--- src/rtl/ifu_redirect_ctrl.sv ---
// ifu_redirect_ctrl: redirect arbiter and sequencer for the IFU1 PC register.
// Picks one of trap/xret, branch mispredict, fence.i and BHT redirects by fixed
// priority, holds a trap/branch redirect across IF stalls, and runs the fence.i
// I-cache invalidate handshake with a sticky timeout flag.
// Optional macro IFU_REDIRECT_PERF_EN: enables per-source accepted-redirect counters.
module ifu_redirect_ctrl #(
    parameter int XLEN          = 32,
    parameter int FLUSH_TIMEOUT = 1023
) (
    input  logic            clk,
    input  logic            rst,
    input  logic            stall_if,
    input  logic            trap_valid,
    input  logic [XLEN-1:0] trap_target,
    input  logic            br_valid,
    input  logic [XLEN-1:0] br_target,
    input  logic            fencei_valid,
    input  logic [XLEN-1:0] fencei_target,
    input  logic            bht_valid,
    input  logic [XLEN-1:0] bht_target,
    output logic            ic_flush_req,
    input  logic            ic_flush_done,
    output logic            pc_src,
    output logic [XLEN-1:0] pc_target,
    output logic            ctrl_stall_if,
    output logic            flush_ifid,
    output logic            flush_err,
    output logic [31:0]     perf_cnt_trap,
    output logic [31:0]     perf_cnt_br,
    output logic [31:0]     perf_cnt_fencei,
    output logic [31:0]     perf_cnt_bht
);

    typedef enum logic [1:0] {IDLE, PEND, FLUSH} state_t;

    localparam logic [9:0] TMO = 10'(FLUSH_TIMEOUT);

    state_t          state_q, state_d;
    logic [XLEN-1:0] pend_tgt_q, pend_tgt_d;
    logic [1:0]      pend_prio_q, pend_prio_d;
    logic [9:0]      tmo_cnt_q, tmo_cnt_d;
    logic            flush_err_q, flush_err_d;

    logic            req_valid;
    logic [1:0]      req_prio;
    logic [XLEN-1:0] req_tgt;
    logic            ovr;

    // Latchable request (trap beats branch) and whether it outranks the held one
    always_comb begin
        req_valid = trap_valid | br_valid;
        req_prio  = trap_valid ? 2'd0 : 2'd1;
        req_tgt   = trap_valid ? trap_target : br_target;
        ovr       = req_valid && (req_prio < pend_prio_q);
    end

    // Next-state, latch update and redirect outputs
    always_comb begin
        state_d     = state_q;
        pend_tgt_d  = pend_tgt_q;
        pend_prio_d = pend_prio_q;
        tmo_cnt_d   = tmo_cnt_q;
        flush_err_d = flush_err_q;
        pc_src      = 1'b0;
        pc_target   = '0;
        flush_ifid  = 1'b0;
        unique case (state_q)
            IDLE: begin
                if (req_valid) begin
                    pc_src    = 1'b1;
                    pc_target = req_tgt;
                    if (!stall_if) begin
                        flush_ifid = 1'b1;
                    end else begin
                        pend_tgt_d  = req_tgt;
                        pend_prio_d = req_prio;
                        state_d     = PEND;
                    end
                end else if (fencei_valid) begin
                    pend_tgt_d  = fencei_target;
                    pend_prio_d = 2'd2;
                    tmo_cnt_d   = '0;
                    state_d     = FLUSH;
                end else if (bht_valid) begin
                    // Prediction is a pass-through; it is lost if IF is stalled.
                    pc_src    = 1'b1;
                    pc_target = bht_target;
                end
            end
            PEND: begin
                pc_src    = 1'b1;
                pc_target = ovr ? req_tgt : pend_tgt_q;
                if (!stall_if) begin
                    flush_ifid  = 1'b1;
                    pend_prio_d = 2'd3;
                    state_d     = IDLE;
                end else if (ovr) begin
                    pend_tgt_d  = req_tgt;
                    pend_prio_d = req_prio;
                end
            end
            FLUSH: begin
                // A trap/branch may replace the fence.i target, but the
                // invalidate in flight always runs to completion.
                if (ovr) begin
                    pend_tgt_d  = req_tgt;
                    pend_prio_d = req_prio;
                end
                if (tmo_cnt_q != TMO) begin
                    tmo_cnt_d = tmo_cnt_q + 10'd1;
                end
                if (tmo_cnt_d == TMO) begin
                    flush_err_d = 1'b1;
                end
                if (ic_flush_done) begin
                    state_d = PEND;
                end
            end
            default: state_d = IDLE;
        endcase
    end

    // State and latch registers
    always_ff @(posedge clk) begin
        if (rst) begin
            state_q     <= IDLE;
            pend_tgt_q  <= '0;
            pend_prio_q <= 2'd3;
            tmo_cnt_q   <= '0;
            flush_err_q <= 1'b0;
        end else begin
            state_q     <= state_d;
            pend_tgt_q  <= pend_tgt_d;
            pend_prio_q <= pend_prio_d;
            tmo_cnt_q   <= tmo_cnt_d;
            flush_err_q <= flush_err_d;
        end
    end

    assign ic_flush_req  = (state_q == FLUSH);
    assign ctrl_stall_if = (state_q == FLUSH);
    assign flush_err     = flush_err_q;

`ifdef IFU_REDIRECT_PERF_EN
    logic [31:0] perf_q [4];
    logic [31:0] perf_d [4];
    logic        acc;
    logic [1:0]  acc_src;

    // Identify which source the PC register takes this cycle and bump its counter
    always_comb begin
        acc     = pc_src & ~stall_if & ~ctrl_stall_if;
        acc_src = 2'd3;
        if (state_q == PEND) begin
            acc_src = ovr ? req_prio : pend_prio_q;
        end else if (req_valid) begin
            acc_src = req_prio;
        end
        for (int i = 0; i < 4; i++) begin
            perf_d[i] = perf_q[i];
        end
        if (acc) begin
            perf_d[acc_src] = perf_q[acc_src] + 32'd1;
        end
    end

    // Counter registers, wrapping naturally at 2^32
    always_ff @(posedge clk) begin
        if (rst) begin
            for (int i = 0; i < 4; i++) begin
                perf_q[i] <= '0;
            end
        end else begin
            for (int i = 0; i < 4; i++) begin
                perf_q[i] <= perf_d[i];
            end
        end
    end

    assign perf_cnt_trap   = perf_q[0];
    assign perf_cnt_br     = perf_q[1];
    assign perf_cnt_fencei = perf_q[2];
    assign perf_cnt_bht    = perf_q[3];
`else
    assign perf_cnt_trap   = '0;
    assign perf_cnt_br     = '0;
    assign perf_cnt_fencei = '0;
    assign perf_cnt_bht    = '0;
`endif

endmodule

--- config.mk ---
export PLATFORM = asap7
export DESIGN_NAME = ifu_redirect_ctrl
export DESIGN_NICKNAME = d
export VERILOG_FILES = /design/src/rtl/ifu_redirect_ctrl.sv
export SDC_FILE = /design/constraint.sdc
export NUM_CORES = 1
export LEC_CHECK = 0
export BUFFER_PORTS_ARGS = -buffer_cell BUFx4_ASAP7_75t_R
export CAP_MARGIN = 20
export CORE_MARGIN = 1
export CORE_UTILIZATION = 50
export CORNER = WC
export DETAILED_ROUTE_END_ITERATION = 6
export PLACE_DENSITY = 0.85
export SKIP_CTS_REPAIR_TIMING = 1
export SLEW_MARGIN = 0
export SYNTH_ARGS = -nofsm -noshare
export SYNTH_HDL_FRONTEND = slang
export SYNTH_SLANG_ARGS = --single-unit
export TNS_END_PERCENT = 10
--- constraint.sdc ---
# times in ps, capacitances in fF
create_clock -name clk -period 1011 [get_ports clk]
set_clock_uncertainty 15 [all_clocks]
set_input_delay 202.2 -clock clk [delete_from_list [all_inputs] [get_ports clk]]
set_output_delay 202.2 -clock clk [all_outputs]
set_load 2 [all_outputs]
==> impl_metrics.ini <==
[status]
status = complete, no violations

[critical_path]
critPathKind = in -> out
worstPathMaxFanout = 40
path_buf_inv = 4
cp-end-kind = output port
cp.depth = 8
cp_top_family = buffers and inverters
slowest_stage = BUFx2
reg2reg_depth = 5
crit_arrival_ps = 674
cp_cell_sequence = BUFx4 > NOR2x1 > BUFx6f > NOR2x1 > BUFx2 > OA21x2 > OA211x2 > BUFx4
critPathMaxStageDelay_ps = 75
critical_path.startpoint_type = primary input
crit_required_ps = 794

[yosys]
synth_compound_area_share_pct = 43.8
yosysMostFrequentCell = BUFx2
seq_area_frac_synth_pct = 17.5
yosys.area_share.simple_pct = 12.3
synth_xor_area_share_pct = 0.409
netlist_area_um2 = 78.4
netlist_top_cells_count = BUFx2 (214), INVx1 (79), OA21x2 (77), AO21x1 (48), DFFHQNx1 (47)
async_flop_share_pct = 0
synth-adder-area-share_pct = 0
yosysTopAreaCellShare_pct = 19.9
syn_inst = 738
synth_warnings = 1
synth_comb_area_leader = compound AO/OA/AOI/OAI gates
synth_flop_cell = DFFHQNx1
syn_avg_cell_area_um2 = 0.106
synth_area_leaders = BUFx2 (20%), DFFHQNx1 (17%), OA21x2 (10%)
yosys.area.top_type = BUFx2
synth.distinct_cells = 31
yosys_register_bits = 47

[sta]
drv_slew = 0
finalSetupViolations = 0
min_period_ps = 892
worst_pin_slew_ps = 232
rsz0062_at_grt = no
max_freq_ghz = 1.12
setup_slack_ps = 119
setup-tns-final_ps = 0
fin_crit_sh_pct = 88.2
hold_violations = 0
max-slew-margin-rel_pct = 27.4

[drt]
wire_per_inst_um = 2.20
drt_iter0_drc = 163
wl_m3_um = 906
wl_m2_um = 675
drt_wl_total_mm = 2.03
vias = 6672
drc = 0
dr.pass1.iters = 4
detail-route-antenna-nets = 0
dr_wl_m4_um = 268
viasPerCell = 7.24

[power_and_ir_drop]
finalPower_w = 0.000162
p_leak_nw = 957
vdd_ir_drop_max_v = 0.000725
powerDensity_mw_per_mm2 = 1820

[cts]
cts_tree = done
path_clk_slew_ps = 42
clock_latency_ps = 85
htree_num_levels = 2
clock_path_buffers = 2
cts_root_buf = BUFx4
cts.sinks = 47
cts_buffers = 5

[floorplanning]
dieArea_um2 = 211
initial_core_util_pct = 50.6
die_h_um = 14.5
num_rows = 46
io_pins = 301
dieWidth_um = 14.5
coreArea_um2 = 155

[place]
place_area_um2 = 88.4
io_buffer_count = 172
placedCellCount = 913
pre_cts_slack_ps = 136
dp.final_hpwl_mm = 1.48
gp_congestion = 0.540

[min_path]
whs_path_depth = 1
hp-class = reg -> reg

[layout]
fin_cells = 921
layout.nets = 964
syn_to_final_growth_pct = 13.8
multi_input_area_um2 = 44.3
n_antenna_cell = 0
fillers = 893
regArea_um2 = 13.7
final_area_um2 = 89.2
layout-drive-gt1-share_pct = 42.7

[grt]
first_global_vias = 6297
grt_pass1_wl_mm = 3.07
grt_max_degree = 46
grt.overflow.total = 0
gr-usage-all-layers_pct = 11.2

[run]
cap_violations = 0
area by class of cell:
cell class,count,area share (%)
multi-input cells,383,49.7
well taps,92,3.01
clock buffers,8,0.916
tie cells,128,6.28
repair buffers,183,20.8
flip-flops and latches,47,15.4
inverters,80,3.97
worst paths after layout:
| check | slack, ps | startpoint | to |
|---|---|---|---|
| setup reg to reg | 370 | state_q[1]$_SDFFE_PP0P_ | pend_tgt_q[11]$_SDFFE_PP0P_ |
| setup / recovery | 119 | trap_valid | pc_target[29] |
| hold reg to reg | 62 | flush_err$_SDFFE_PP0P_ | flush_err$_SDFFE_PP0P_ |
| hold / removal | 62 | flush_err$_SDFFE_PP0P_ | flush_err$_SDFFE_PP0P_ |
cell families (layout without fill, tap and decap cells):
logic type      count (synthesis)  count (layout)
simple gates                  108             108
other cells                     1             128
flops                          47              47
compound gates                273             273
buf+inv                       307             271
xor+xnor                        2               2
sequential cells by signal, indices dropped and copies added, names as in the netlist:
signal / flops
state_q: 2
flush_err: 1
tmo_cnt_q: 10
pend_prio_q: 2
pend_tgt_q: 32
cells in the final DEF, fill, tap and decap left out, types with 3 or more instances in the layout:
cell / count
BUFx4: 177
TIELOx1: 128
INVx1: 78
OA21x2: 77
AO21x1: 46
DFFHQNx1: 45
AND2x2: 37
OR3x1: 36
OA211x2: 36
AO221x1: 34
AOI22x1: 32
AOI221x1: 32
NOR2x1: 11
BUFx2: 9
NAND2x1: 7
OR4x1: 6
AND3x1: 4
OR2x2: 4
AOI21x1: 3
OR5x1: 3
AOI211x1: 3
where the power goes:
| part | total [W] | internal (W) | switching [W] |
|---|---|---|---|
| Clock | 0.0000245 | 0.0000106 | 0.0000139 |
| Sequential | 0.0000527 | 0.0000491 | 0.00000343 |
| Combinational | 0.0000850 | 0.0000448 | 0.0000394 |
metal layers:
layer / part of all wire [%] / track usage (%) / vias up
M4: 13 / 4.28 / 186
M1: - / - / 2502
M5: 8.7 / 5.55 / 3
M2: 33 / 23.4 / 3403
M7: 0 / 0 / -
M3: 45 / 21.7 / 578
M6: 0.049 / 0 / 0
through the flow:
stage	utilization [%]	hold slack (ps)
final	57.6	62.1
after global routing	57.6	66.3
after CTS	57.6	62.1
after detailed placement	57.0	62.0
after global placement	57.0	61.3
after floorplan	-	59.0
No activity file was read; power rests on OpenSTA's default activity.
